**src/rtl/mem_access_if.sv**
```systemverilog
// Data-memory request/ack bus: the MEM stage drives the master side, data memory the slave side.
interface mem_access_if #(parameter int DMEM_AW = 32);
    logic               req;
    logic               we;
    logic [DMEM_AW-1:0] addr;
    logic [31:0]        wdata;
    logic [3:0]         wstrb;
    logic               ack;
    logic [31:0]        rdata;

    modport master (output req, we, addr, wdata, wstrb, input ack, rdata);
    modport slave  (input req, we, addr, wdata, wstrb, output ack, rdata);
endinterface

```
**src/rtl/mem_access.sv**
```systemverilog
// RV32I MEM stage: dmem load/store over req/ack, branch resolve, MEM/WB register (MEM_MISALIGN_TRAP_EN adds misalign abort).
// Latency: 1 cycle for non-memory ops; memory ops complete on the dmem ack cycle, later if keep is held then.
// Backpressure: stall_out freezes upstream while an access is outstanding; keep holds MEM/WB, load data parks in a hold reg.
module mem_access #(
    parameter int ACK_TIMEOUT = 16,
    parameter int DMEM_AW     = 32
) (
    input  logic        clk,
    input  logic        rst,
    input  logic        keep,
    input  logic        nop,
    input  logic [31:0] ALU_co_pype,
    input  logic [31:0] read_data2_pype2,
    input  logic [31:0] PCp4_pype2,
    input  logic [31:0] PCBranch_pype,
    input  logic [4:0]  WReg_pype2,
    input  logic        RegWrite_pype2,
    input  logic [1:0]  MemtoReg_pype2,
    input  logic [1:0]  MemRW_pype2,
    input  logic [2:0]  MemBranch_pype2,
    input  logic [2:0]  mem_size_pype2,
    mem_access_if.master dmem,
    output logic        stall_out,
    output logic        branch_taken,
    output logic [31:0] branch_target,
    output logic [31:0] WB_data_pype3,
    output logic [4:0]  WReg_pype3,
    output logic        RegWrite_pype3,
    output logic        mem_err
);
    typedef struct packed {
        logic [31:0] alu;
        logic [31:0] rs2;
        logic [31:0] pcp4;
        logic [31:0] target;
        logic [4:0]  wreg;
        logic        regwrite;
        logic [1:0]  memtoreg;
        logic [1:0]  memrw;
        logic [2:0]  membranch;
        logic [2:0]  size;
    } exmem_t;

    typedef enum logic [1:0] {IDLE, WAIT, HOLD} state_t;

    state_t      state;
    exmem_t      cur, lat, op;
    logic [31:0] hold_q, tmo_cnt, rd_word, ld_val, wb_val, addr_al;
    logic        mem_op, mis, issue, timeout, abort, cap, bubble, wb_we, req;

    function automatic logic is_mem(input logic [1:0] rw);
        return (rw == 2'b01) || (rw == 2'b10);
    endfunction

    function automatic logic br_taken(input logic [2:0] mb, input logic [31:0] alu);
        case (mb)
            3'b001, 3'b101: return alu == 32'd0;
            3'b010:         return alu != 32'd0;
            3'b011:         return alu == 32'd1;
            3'b100, 3'b110: return 1'b1;
            default:        return 1'b0;
        endcase
    endfunction

    function automatic logic [31:0] load_ext(input logic [2:0] sz, input logic [1:0] a, input logic [31:0] w);
        logic [31:0] sft;
        logic [15:0] h;
        sft = w >> {a, 3'b000};
        h   = a[1] ? w[31:16] : w[15:0];
        case (sz)
            3'b000:  return {{24{sft[7]}}, sft[7:0]};
            3'b001:  return {{16{h[15]}}, h};
            3'b100:  return {24'd0, sft[7:0]};
            3'b101:  return {16'd0, h};
            default: return w;
        endcase
    endfunction

    always_comb begin
        cur = '{alu: ALU_co_pype, rs2: read_data2_pype2, pcp4: PCp4_pype2, target: PCBranch_pype,
                wreg: WReg_pype2, regwrite: RegWrite_pype2, memtoreg: MemtoReg_pype2,
                memrw: MemRW_pype2, membranch: MemBranch_pype2, size: mem_size_pype2};
        // While an access is in flight everything comes from the snapshot taken at issue.
        op     = (state == IDLE) ? cur : lat;
        mem_op = is_mem(cur.memrw) && !nop;
`ifdef MEM_MISALIGN_TRAP_EN
        mis = ((cur.size[1:0] == 2'b01) && cur.alu[0]) ||
              ((cur.size[1:0] == 2'b10) && (cur.alu[1:0] != 2'b00));
`else
        mis = 1'b0;
`endif
        issue   = (state == IDLE) && mem_op && !mis;
        timeout = (state == WAIT) && !dmem.ack && (ACK_TIMEOUT != 0) &&
                  (tmo_cnt == 32'(ACK_TIMEOUT - 1));
        abort   = timeout || ((state == IDLE) && mem_op && mis);
        cap     = !keep && (((state == IDLE) && !nop && !issue) ||
                            ((state == WAIT) && (dmem.ack || timeout)) ||
                            (state == HOLD));
        bubble  = !keep && (state == IDLE) && nop;
        // Stall drops on the completing cycle so upstream advances exactly once per access.
        stall_out = !rst && (issue ||
                             ((state == WAIT) && !(dmem.ack && !keep) && !timeout) ||
                             ((state == HOLD) && keep));

        rd_word = (state == HOLD) ? hold_q : dmem.rdata;
        ld_val  = load_ext(op.size, op.alu[1:0], rd_word);
        case (op.memtoreg)
            2'b01:   wb_val = ld_val;
            2'b10:   wb_val = op.pcp4;
            default: wb_val = op.alu;
        endcase
        wb_we = op.regwrite && (op.memrw != 2'b10) && !abort;

        addr_al = op.alu;
        if (op.size[1:0] == 2'b10)      addr_al[1:0] = 2'b00;
        else if (op.size[1:0] == 2'b01) addr_al[0]   = 1'b0;

        req        = !rst && (issue || (state == WAIT));
        dmem.req   = req;
        dmem.we    = req && (op.memrw == 2'b10);
        dmem.addr  = req ? addr_al[DMEM_AW-1:0] : '0;
        dmem.wdata = '0;
        dmem.wstrb = '0;
        if (req && (op.memrw == 2'b10)) begin
            case (op.size[1:0])
                2'b00: begin
                    dmem.wdata = {4{op.rs2[7:0]}};
                    dmem.wstrb = 4'b0001 << op.alu[1:0];
                end
                2'b01: begin
                    dmem.wdata = {2{op.rs2[15:0]}};
                    dmem.wstrb = op.alu[1] ? 4'b1100 : 4'b0011;
                end
                default: begin
                    dmem.wdata = op.rs2;
                    dmem.wstrb = 4'b1111;
                end
            endcase
        end
    end

    always_ff @(posedge clk) begin
        if (rst) begin
            state          <= IDLE;
            lat            <= '0;
            hold_q         <= '0;
            tmo_cnt        <= '0;
            WB_data_pype3  <= '0;
            WReg_pype3     <= '0;
            RegWrite_pype3 <= 1'b0;
            branch_taken   <= 1'b0;
            branch_target  <= '0;
            mem_err        <= 1'b0;
        end else begin
            branch_taken <= 1'b0;
            mem_err      <= timeout || (abort && cap);
            case (state)
                IDLE: if (issue) begin
                    lat     <= cur;
                    tmo_cnt <= '0;
                    state   <= WAIT;
                end
                WAIT: if (dmem.ack) begin
                    hold_q <= dmem.rdata;
                    state  <= keep ? HOLD : IDLE;
                end else if (timeout) begin
                    state <= IDLE;
                end else begin
                    tmo_cnt <= tmo_cnt + 32'd1;
                end
                HOLD: if (!keep) state <= IDLE;
                default: state <= IDLE;
            endcase
            if (cap) begin
                WB_data_pype3  <= wb_val;
                WReg_pype3     <= op.wreg;
                RegWrite_pype3 <= wb_we;
                branch_taken   <= !abort && br_taken(op.membranch, op.alu);
                branch_target  <= op.target;
            end else if (bubble) begin
                WB_data_pype3  <= '0;
                WReg_pype3     <= '0;
                RegWrite_pype3 <= 1'b0;
            end
        end
    end
endmodule

```
**src/flat_wrapper.sv**
```systemverilog
// flat-port wrapper written by rule: the top's interface ports become plain ports
module mem_access_flat 
#(
    parameter int ACK_TIMEOUT = 16,
    parameter int DMEM_AW     = 32
)
  (clk, rst, keep, nop, ALU_co_pype, read_data2_pype2, PCp4_pype2, PCBranch_pype, WReg_pype2, RegWrite_pype2, MemtoReg_pype2, MemRW_pype2, MemBranch_pype2, mem_size_pype2, stall_out, branch_taken, branch_target, WB_data_pype3, WReg_pype3, RegWrite_pype3, mem_err, dmem_req, dmem_we, dmem_addr, dmem_wdata, dmem_wstrb, dmem_ack, dmem_rdata);
  mem_access_if #(.DMEM_AW(DMEM_AW)) dmem_i ();
  input  logic clk;
  input  logic rst;
  input  logic keep;
  input  logic nop;
  input  logic [31:0] ALU_co_pype;
  input  logic [31:0] read_data2_pype2;
  input  logic [31:0] PCp4_pype2;
  input  logic [31:0] PCBranch_pype;
  input  logic [4:0] WReg_pype2;
  input  logic RegWrite_pype2;
  input  logic [1:0] MemtoReg_pype2;
  input  logic [1:0] MemRW_pype2;
  input  logic [2:0] MemBranch_pype2;
  input  logic [2:0] mem_size_pype2;
  output logic stall_out;
  output logic branch_taken;
  output logic [31:0] branch_target;
  output logic [31:0] WB_data_pype3;
  output logic [4:0] WReg_pype3;
  output logic RegWrite_pype3;
  output logic mem_err;
  output wire logic [$bits(dmem_i.req)-1:0] dmem_req;
  output wire logic [$bits(dmem_i.we)-1:0] dmem_we;
  output wire logic [$bits(dmem_i.addr)-1:0] dmem_addr;
  output wire logic [$bits(dmem_i.wdata)-1:0] dmem_wdata;
  output wire logic [$bits(dmem_i.wstrb)-1:0] dmem_wstrb;
  input wire logic [$bits(dmem_i.ack)-1:0] dmem_ack;
  input wire logic [$bits(dmem_i.rdata)-1:0] dmem_rdata;
  assign dmem_req = dmem_i.req;
  assign dmem_we = dmem_i.we;
  assign dmem_addr = dmem_i.addr;
  assign dmem_wdata = dmem_i.wdata;
  assign dmem_wstrb = dmem_i.wstrb;
  assign dmem_i.ack = dmem_ack;
  assign dmem_i.rdata = dmem_rdata;
  mem_access #(.ACK_TIMEOUT(ACK_TIMEOUT), .DMEM_AW(DMEM_AW)) u_core (.clk(clk), .rst(rst), .keep(keep), .nop(nop), .ALU_co_pype(ALU_co_pype), .read_data2_pype2(read_data2_pype2), .PCp4_pype2(PCp4_pype2), .PCBranch_pype(PCBranch_pype), .WReg_pype2(WReg_pype2), .RegWrite_pype2(RegWrite_pype2), .MemtoReg_pype2(MemtoReg_pype2), .MemRW_pype2(MemRW_pype2), .MemBranch_pype2(MemBranch_pype2), .mem_size_pype2(mem_size_pype2), .dmem(dmem_i), .stall_out(stall_out), .branch_taken(branch_taken), .branch_target(branch_target), .WB_data_pype3(WB_data_pype3), .WReg_pype3(WReg_pype3), .RegWrite_pype3(RegWrite_pype3), .mem_err(mem_err));
endmodule
```
**config.mk**
```make
export PLATFORM = asap7
export DESIGN_NAME = mem_access_flat
export DESIGN_NICKNAME = d
export VERILOG_FILES = /design/src/rtl/mem_access_if.sv /design/src/rtl/mem_access.sv /design/src/flat_wrapper.sv
export SDC_FILE = /design/constraint.sdc
export NUM_CORES = 1
export LEC_CHECK = 0
export BUFFER_PORTS_ARGS = -buffer_cell BUFx2_ASAP7_75t_R
export CAP_MARGIN = 0
export CORE_UTILIZATION = 30
export CORNER = WC
export CTS_CLUSTER_DIAMETER = 30
export DETAILED_ROUTE_END_ITERATION = 10
export HOLD_SLACK_MARGIN = 6.0
export PLACE_DENSITY = 0.51
export REMOVE_ABC_BUFFERS = 1
export SYNTH_ARGS = -nofsm -noshare
export SYNTH_HDL_FRONTEND = slang
export SYNTH_SLANG_ARGS = --single-unit
export TNS_END_PERCENT = 5
```
**constraint.sdc**
```tcl
# times in ps, capacitances in fF
create_clock -name clk -period 730 [get_ports clk]
set_input_delay 36.5 -clock clk [delete_from_list [all_inputs] [get_ports clk]]
set_output_delay 36.5 -clock clk [all_outputs]
set_load 5 [all_outputs]
```
==> results of run 1 <==
==> worst reg2reg max path: stages (launching register included) <==
cell and delay [ps]:
DFFHQNx1 93, BUFx2 64, AND2x2 80, BUFx5 107, NOR2x1 74, AO21x1 40
AO32x1 52, AO21x1 35, OR3x1 44, AO32x1 46
==> cells in the final DEF (no fill, tap or decap), types with 28 or more instances in the layout <==
cell	n
OA21x2	38
BUFx2	769
AO32x1	60
AO21x1	141
NAND2x1	308
NOR2x1	98
DFFHQNx1	282
OA211x2	248
AND3x1	69
OR2x2	79
OR4x1	28
AND2x2	80
INVx1	99
OR3x1	28
==> cells by family after synthesis <==
logic type,after synthesis,synth area share [%]
buf+inv,495,13.7
xor+xnor,16,1.04
flops,282,33.3
simple gates,733,26.8
compound gates,557,25.1
==> metal layers <==
layer | global-route usage, % | vias up | share of wire [%]
M2 | 21.8 | 11300 | 40
M3 | 17.3 | 1346 | 45
M5 | 2.34 | 0 | 4.1
M6 | 0 | 0 | 0
M7 | 0 | - | 0
M1 | - | 7813 | -
M4 | 3.03 | 230 | 11
==> stage by stage <==
step	power (uW)	hold slack (ps)	utilization, %	cells
floorplan	687	27.8	-	1689
global placement	697	77.5	31.1	2312
detailed placement	698	78.2	31.1	2312
CTS	1060	6.06	36.0	2767
global route	1090	6.04	36.1	2781
finish	1060	11.8	36.1	2781
==> cell type report <==
| type | instances | area share (%) |
|---|---|---|
| clock buffers | 28 | 2.71 |
| clock inverters | 8 | 0.408 |
| inverters | 101 | 1.53 |
| multi-input cells | 1306 | 44.6 |
| flip-flops and latches | 282 | 28.1 |
| well taps | 263 | 2.62 |
| repair buffers | 793 | 20.1 |
==> flip-flops by register name (all words and copies together), names as in the netlist <==
name                   flops
u_core.lat               144
u_core.WB_data_pype3      32
u_core.branch_target      32
u_core.hold_q             32
u_core.tmo_cnt            32
u_core.WReg_pype3          5
u_core.state               2
u_core.RegWrite_pype3      1
u_core.branch_taken        1
u_core.mem_err             1
==> worst paths after layout <==
| kind | from | cells after the start | end | slack (ps) |
|---|---|---|---|---|
| max | u_core.state[0] | 6 | dmem_addr[29] | 29 |
| min | PCp4_pype2[30] | 4 | u_core.lat[78] | 12 |
| max reg2reg | u_core.state[0] | 9 | u_core.WB_data_pype3[29] | 85 |
| min reg2reg | u_core.WB_data_pype3[9] | 1 | u_core.WB_data_pype3[9] | 78 |
==> timing repair <==
| action | CTS | global route |
|---|---|---|
| hold endpoints to repair | 220 | 11 |
| setup endpoints to repair | 20 | 29 |
| hold buffers | 419 | 11 |
| resized for setup | 6 | 8 |
| pin swaps | 1 | 2 |
| setup buffers | 0 | 3 |
==> power breakdown <==
group	total (uW)	switching, uW	internal (uW)
clock network	333	148	185
registers	421	19.3	401
logic	304	153	149
total	1060	320	734
==> impl_metrics.env, run 1 <==
export IMPL_outcome="complete, no violations"
export IMPL_num_fill_cells=3999
export IMPL_final_antenna_net_count=0
export IMPL_die_w_um=30.7
export IMPL_worstMarginPinSlew_ps=266
export IMPL_synth_seq_cells=282
export IMPL_syn_inst=2083
export IMPL_drc=0
export IMPL_tns_ps=0
export IMPL_crit_type="reg -> out"
export IMPL_critical_path_max_stage_delay_ps=93
export IMPL_cp_slowest_cell="DFFHQNx1"
export IMPL_path_clk_slew_ps=24
export IMPL_path_buf_inv=2
export IMPL_cts_tree="done"
export IMPL_critPathTopFamily="simple AND/OR/NAND/NOR gates"
export IMPL_rows=105
export IMPL_ys_flop_type="DFFHQNx1"
export IMPL_arrival_ps=664
export IMPL_synth_top_area_share_pct=33.3
export IMPL_worstPathCellList="NAND2x2 > OR3x1 > AOI21x1 > BUFx3 > AND3x1 > BUFx2"
export IMPL_io_pins=324
export IMPL_synth_area_leaders="DFFHQNx1 33%, OA211x2 12%, NAND2x1 11%"
export IMPL_clock_root_buffer="BUFx8"
export IMPL_post_route_period_util_pct=96.0
export IMPL_setup_viol=0
export IMPL_core_um2=811
export IMPL_netlist_top_cells_count="370 x BUFx2, 310 x NAND2x1, 282 x DFFHQNx1"
export IMPL_wl_m3_mm=3.30
export IMPL_final_setup_skew_ps=12.9
export IMPL_crit_path_end_kind="primary output"
export IMPL_die_y_um=30.7
export IMPL_fin_nets=2686
export IMPL_viasPerCell=7.42
export IMPL_grtUsageTotal_pct=9.11
export IMPL_ys_seq_area_share_pct=33.3
export IMPL_rsz0062_at_grt="true"
export IMPL_wl_m4_um=803
export IMPL_n_antenna_cell=0
export IMPL_routedWlPerCell_um=2.66
export IMPL_power_density_mw_per_mm2=3610
export IMPL_via_count=20600
export IMPL_initial_core_util_pct=30.4
export IMPL_place_ws_ps=108
export IMPL_cts_buffers=21
export IMPL_yosysMostFrequentCell="BUFx2"
export IMPL_power_leakage_uw=3.70
export IMPL_drtPass1Iterations=6
export IMPL_netlist_area_um2=247
export IMPL_cp_max_fo=23
export IMPL_place_area_um2=252
export IMPL_ir_worst_vdd_v=0.00164
export IMPL_start_kind="register"
export IMPL_fmax_mhz=1430
export IMPL_ys_types=40
export IMPL_synthArstFlopShare_pct=0
export IMPL_grt_overflow=0
export IMPL_avgSynthCellArea_um2=0.118
export IMPL_cts_max_level=1
export IMPL_area_delta_synth_final_pct=18.8
export IMPL_fin_ws_ps=29.4
export IMPL_post_dp_hpwl_mm=5.08
export IMPL_grt_pass1_vias=18900
export IMPL_cap_viol_max_count=0
export IMPL_grt_start_max_net_pins=95
export IMPL_cts_sinks=282
export IMPL_hp_class="in -> reg"
export IMPL_clock_latency_ps=132
export IMPL_critical_path_required_ps=694
export IMPL_yosysTopAreaCell="DFFHQNx1"
export IMPL_place_gp_congestion=0.559
export IMPL_drive_gt1_share_pct=51.9
export IMPL_port_buffer_count=323
export IMPL_grt_pass1_wl_mm=10.8
export IMPL_hold_viol=0
export IMPL_yosysWarnings=1
export IMPL_drt_iter0_markers=464
export IMPL_slew_headroom_pct=16.9
export IMPL_multi_input_area_um2=131
export IMPL_drt_total_wl_mm=7.39
export IMPL_clock_path_buffers=3
export IMPL_regArea_um2=82.2
export IMPL_design_area_um2=293
export IMPL_slew_violations=0
export IMPL_dieArea_um2=941
export IMPL_min_period_ps=701
export IMPL_wl_m2_mm=2.98
Power figures use the tool's default switching activity.
==> inputs of run 2 (changes only) <==
BUFFER_PORTS_ARGS = not set   (was -buffer_cell BUFx2_ASAP7_75t_R)
CORE_UTILIZATION = 60   (was 30)
DONT_BUFFER_PORTS = 1   (was not set)
PLACE_DENSITY = 0.79   (was 0.51)
==> run 2 against run 1 <==
Against the previous run:
- critical endpoint is now dmem_wdata[18]
- critical path type unchanged
- fmax shrank 1.7%
- die area shrank 47%
- clock power shrank 11%
==> impl_metrics.env, run 2 (synthesized netlist as in run 1, its figures left out) <==
export IMPL_outcome="complete, no violations"
export IMPL_die_w_um=22.3
export IMPL_p_clk_share_pct=28.8
export IMPL_initial_core_util_pct=61.1
export IMPL_largest_register="u_core.lat"
export IMPL_rrSetupSlack_ps=64
export IMPL_setup_viol=0
export IMPL_dp_cells=1878
export IMPL_power_leakage_uw=3.62
export IMPL_path_buf_inv=2
export IMPL_arrival_ps=676
export IMPL_largest_register_ffs=144
export IMPL_die_y_um=22.3
export IMPL_drt_iter0_markers=519
export IMPL_drc=0
export IMPL_critical_path_max_stage_delay_ps=106
export IMPL_slew_headroom_pct=9.19
export IMPL_reg2reg_to="u_core.WB_data_pype3[8]"
export IMPL_seqPwrFrac_pct=41.1
export IMPL_via_count=21700
export IMPL_cap_viol_max_count=0
export IMPL_hold_viol=0
export IMPL_critical_path_required_ps=694
export IMPL_hold_end="u_core.WB_data_pype3[31]"
export IMPL_min_delay_start="ALU_co_pype[31]"
export IMPL_p_comb_share_pct=30.1
export IMPL_cts_sinks=282
export IMPL_power_density_mw_per_mm2=3560
export IMPL_clock_path_buffers=3
export IMPL_clock_root_buffer="BUFx4"
export IMPL_cts_buffers=37
export IMPL_power_uw=1030
export IMPL_path_depth=8
export IMPL_grt_pass1_wl_mm=9.25
export IMPL_utilization_pct=71.4
export IMPL_fmax_mhz=1400
export IMPL_reg2regPathDepth=10
export IMPL_fin_nets=2696
export IMPL_clock_latency_ps=148
export IMPL_rows=74
export IMPL_path_clk_slew_ps=23
export IMPL_dieArea_um2=496
export IMPL_viasPerCell=8.06
export IMPL_drive_gt1_share_pct=52.1
export IMPL_grtUsageTotal_pct=14.3
export IMPL_grt_pass1_vias=17600
export IMPL_worstMarginPinSlew_ps=291
export IMPL_io_pins=324
export IMPL_post_route_period_util_pct=97.6
export IMPL_grt_overflow=0
export IMPL_cts_max_level=2
export IMPL_crit_path_end_kind="primary output"
export IMPL_swShare_pct=30.0
export IMPL_core_um2=404
export IMPL_r2r_start="u_core.state[0]"
export IMPL_layout_commonest_cell="BUFx2"
export IMPL_crit_type="reg -> out"
export IMPL_routedWlPerCell_um=2.63
export IMPL_wl_m3_mm=3.46
export IMPL_grt_start_max_net_pins=97
export IMPL_final_setup_skew_ps=13.3
export IMPL_final_cell_mix="780 x BUFx2, 311 x NAND2x1, 282 x DFFHQNx1"
export IMPL_post_dp_hpwl_mm=4.04
export IMPL_slew_violations=0
export IMPL_cp_max_fo=28
export IMPL_cp_slowest_cell="DFFHQNx1"
export IMPL_n_antenna_cell=0
export IMPL_stdcell_count=2687
export IMPL_min_path_cells=4
export IMPL_area_delta_synth_final_pct=16.9
export IMPL_worstPathCellList="NAND2x2 > BUFx6f > AND2x2 > NOR2x1 > BUFx6f > OA211x2 > AO21x1 > AND2x2"
export IMPL_switching_power_uw=308
export IMPL_cts_tree="done"
export IMPL_ir_worst_vdd_v=0.00208
export IMPL_start_kind="register"
export IMPL_hp_class="in -> reg"
export IMPL_wl_m4_mm=1.08
export IMPL_wl_m2_mm=2.15
export IMPL_final_antenna_net_count=0
export IMPL_place_gp_congestion=0.612
export IMPL_min_period_ps=713
export IMPL_drtPass1Iterations=4
export IMPL_drt_total_wl_mm=7.07
export IMPL_critPathTopFamily="simple AND/OR/NAND/NOR gates"
export IMPL_p_int_uw=714
export IMPL_port_buffer_count=0
-- run 2: metrics by stage --
stage	area (um^2)	worst slack [ps]	setup TNS [ps]	hold WS, ps
global placement	225	124	0	33.7
detailed placement	225	118	0	33.5
global route	288	-0.619	-0.619	4.17
CTS	262	11.6	0	-58.2
floorplan	217	-2843	-544139	27.8
finish	288	17.4	0	13.6
-- run 2: worst min-delay path: stages --
cell and delay (ps):
OA21x2 34, AO32x1 37, OR2x2 37, AO32x1 37
-- run 2: cell type report --
cell class | count | area [um^2]
multi-input cells | 1307 | 131
fillers | 1687 | 115
flip-flops and latches | 282 | 82.2
repair buffers | 786 | 58.2
clock buffers | 62 | 8.44
inverters | 101 | 4.48
well taps | 148 | 4.32
clock inverters | 1 | 0.0729
-- run 2: worst max path at each step --
stage,start,end
2_1_floorplan,u_core.state[0],dmem_wdata[10]
3_3_place_gp,u_core.state[1],dmem_wdata[31]
3_5_place_dp,u_core.state[0],u_core.WB_data_pype3[27]
4_1_cts,u_core.state[0],dmem_wdata[28]
5_1_grt,u_core.state[1],dmem_wdata[30]
6_report,u_core.state[1],dmem_wdata[18]
-- run 2: what timing repair did --
item / 4_1_cts / 5_1_grt
pin swaps: 1 / 1
setup endpoints to repair: 18 / 21
endpoints found under the hold margin: 261 / 206
hold buffers: 389 / 353
setup buffers: 0 / 3
resized for setup: 4 / 1
cloned: 1 / 0
-- run 2: power groups by stage --
| stage | Combinational, uW | Clock [uW] | Sequential [uW] |
|---|---|---|---|
| floorplan | 256 | 0 | 431 |
| global placement | 230 | 0 | 432 |
| detailed placement | 231 | 0 | 432 |
| CTS | 271 | 293 | 421 |
| global route | 317 | 307 | 423 |
| finish | 309 | 295 | 422 |
-- run 2: metal layers --
layer | vias up | part of all wire [%] | track usage [%]
M7 | - | 0.18 | 0.270
M5 | 4 | 5.0 | 4.30
M6 | 4 | 0.014 | 0
M3 | 2187 | 49 | 28.2
M1 | 7845 | - | -
M2 | 11200 | 30 | 31.0
M4 | 383 | 15 | 6.11
==> inputs of run 3 (changes only) <==
ABC_AREA = 1   (was not set)
==> run 3 against run 2 <==
Against the previous run:
- total power increased by 3.1%
- combinational power increased by 11%
- utilization increased by 5.0 points
- via count increased by 15%
- critical path depth increased by 4
- critical endpoint is now u_core.WB_data_pype3[4]
- largest cell class unchanged
- synthesized cell count increased by 7.9%
- synthesized area increased by 6.4%
- sequential power decreased by 2%
==> impl_metrics.env, run 3 <==
export IMPL_cp_max_fo=17
export IMPL_clock_latency_ps=148
export IMPL_drive_gt1_share_pct=47.9
export IMPL_design_area_um2=331
export IMPL_place_area_um2=256
export IMPL_ir_worst_vdd_v=0.00179
export IMPL_place_gp_congestion=0.594
export IMPL_crit_type="reg -> reg"
export IMPL_area_delta_synth_final_pct=26.3
export IMPL_yosysWarnings=1
export IMPL_stdcell_count=3212
export IMPL_path_clk_slew_ps=23
export IMPL_dieArea_um2=525
export IMPL_slew_headroom_pct=26.6
export IMPL_clock_path_buffers=3
export IMPL_port_buffer_count=0
export IMPL_grt_overflow=0
export IMPL_synth_seq_cells=282
export IMPL_yosysMostFrequentCell="OA21x2"
export IMPL_netlist_area_um2=262
export IMPL_wl_m3_mm=4.18
export IMPL_final_setup_skew_ps=11.7
export IMPL_netlist_top_cells_count="284 x OA21x2, 282 x DFFHQNx1, 278 x INVx1"
export IMPL_dp_cells=2247
export IMPL_syn_inst=2247
export IMPL_critical_path_required_ps=847
export IMPL_drc=0
export IMPL_power_density_mw_per_mm2=3190
export IMPL_largest_register_ffs=144
export IMPL_slew_violations=0
export IMPL_die_y_um=22.9
export IMPL_cts_sinks=282
export IMPL_cts_tree="done"
export IMPL_outcome="complete, no violations"
export IMPL_grt_pass1_wl_mm=10.8
export IMPL_grt_start_max_net_pins=82
export IMPL_power_uw=1060
export IMPL_cap_viol_max_count=0
export IMPL_core_um2=433
export IMPL_ys_flop_type="DFFHQNx1"
export IMPL_hold_viol=0
export IMPL_utilization_pct=76.5
export IMPL_post_dp_hpwl_mm=4.61
export IMPL_setup_viol=0
export IMPL_ys_types=37
export IMPL_grt_pass1_vias=20100
export IMPL_clock_root_buffer="BUFx4"
export IMPL_worstMarginPinSlew_ps=235
export IMPL_avgSynthCellArea_um2=0.117
export IMPL_start_kind="register"
export IMPL_routedWlPerCell_um=2.56
export IMPL_power_leakage_uw=4.32
export IMPL_wl_m2_mm=2.42
export IMPL_via_count=24800
export IMPL_min_period_ps=723
export IMPL_cts_max_level=2
export IMPL_final_cell_mix="926 x BUFx2, 284 x OA21x2, 280 x DFFHQNx1"
export IMPL_viasPerCell=7.73
export IMPL_io_pins=324
export IMPL_synth_area_leaders="DFFHQNx1 31%, OA21x2 11%, AOI21x1 8.9%"
export IMPL_grtUsageTotal_pct=15.8
export IMPL_fin_nets=3216
export IMPL_final_antenna_net_count=0
export IMPL_hp_class="in -> reg"
export IMPL_synthArstFlopShare_pct=0
export IMPL_fmax_mhz=1380
export IMPL_drt_total_wl_mm=8.22
export IMPL_initial_core_util_pct=60.5
export IMPL_n_antenna_cell=0
export IMPL_arrival_ps=841
export IMPL_drtPass1Iterations=6
export IMPL_synth_top_area_share_pct=31.4
export IMPL_crit_path_end_kind="register"
export IMPL_drt_iter0_markers=551
export IMPL_largest_register="u_core.lat"
export IMPL_yosysTopAreaCell="DFFHQNx1"
export IMPL_wl_m4_mm=1.24
export IMPL_die_w_um=22.9
export IMPL_rows=77
export IMPL_num_fill_cells=1760
export IMPL_cts_buffers=38
export IMPL_post_route_period_util_pct=99.1
export IMPL_whs_ps=15.8
export IMPL_ys_seq_area_share_pct=31.4
export IMPL_layout_commonest_cell="BUFx2"
run 3: path summary, 6_finish.rpt:
path                                                 to  cells past startpoint                     from  slack (ps)
worst max-delay path            u_core.WB_data_pype3[4]                     12          u_core.state[1]           7
worst min-delay path                    u_core.lat[122]                      5          ALU_co_pype[10]          16
worst max register to register  u_core.WB_data_pype3[4]                     12          u_core.state[1]           7
worst min register to register  u_core.branch_target[2]                      1  u_core.branch_target[2]          79
run 3: worst max-delay path, cell delays in order, from the launching register on:
cell and delay, ps:
DFFHQNx3 111, BUFx2 54, BUFx2 88, AND3x1 58, AO21x1 38, AND2x2 70, BUFx2 90, INVx1 60
NOR2x1 24, AO21x1 31, OAI21x1 15, BUFx2 33, AOI21x1 17
run 3: routing by layer:
| layer | global-route usage [%] | up-vias | share of wire [%] |
|---|---|---|---|
| M2 | 34.5 | 13000 | 29 |
| M6 | 0 | 0 | 0 |
| M1 | - | 9005 | - |
| M4 | 5.81 | 387 | 15 |
| M3 | 32.3 | 2491 | 51 |
| M7 | 0 | - | 0 |
| M5 | 4.28 | 2 | 4.6 |
run 3: layout make-up:
type                            count  area [um^2]  share of cell area (%)
Multi-Input combinational cell   1479          152                    45.8
Sequential cell                   282         82.3                    24.8
Timing Repair Buffer              949         71.4                    21.6
Inverter                          285         12.8                    3.85
Clock buffer                       62         8.49                    2.56
Tap cell                          154         4.49                    1.36
Clock inverter                      1       0.0729                  0.0220
run 3: cells by family after synthesis:
family / after synthesis / share of synthesized area [%]
xor+xnor: 7 / 0.428
flops: 282 / 31.4
buf+inv: 486 / 10.8
simple gates: 626 / 23.0
compound gates: 846 / 34.4
run 3: through the flow:
stage          worst slack [ps]  setup TNS, ps
2_1_floorplan             -2307        -552980
3_3_place_gp               77.7              0
3_5_place_dp               66.2              0
4_1_cts                   0.650              0
5_1_grt                   -13.1          -23.6
6_report                   6.83              0
run 3: timing repair:
item,4_1_cts,5_1_grt
endpoints found under the hold margin,277,213
setup buffers,6,7
hold buffers,466,422
cloned,0,0
pin swaps,0,2
endpoints found under the setup margin,67,48
run 3: power breakdown:
group	total, uW	switching (uW)	internal (uW)
sequential	413	13.4	399
combinational	344	184	157
clock	301	137	164
total	1060	334	719
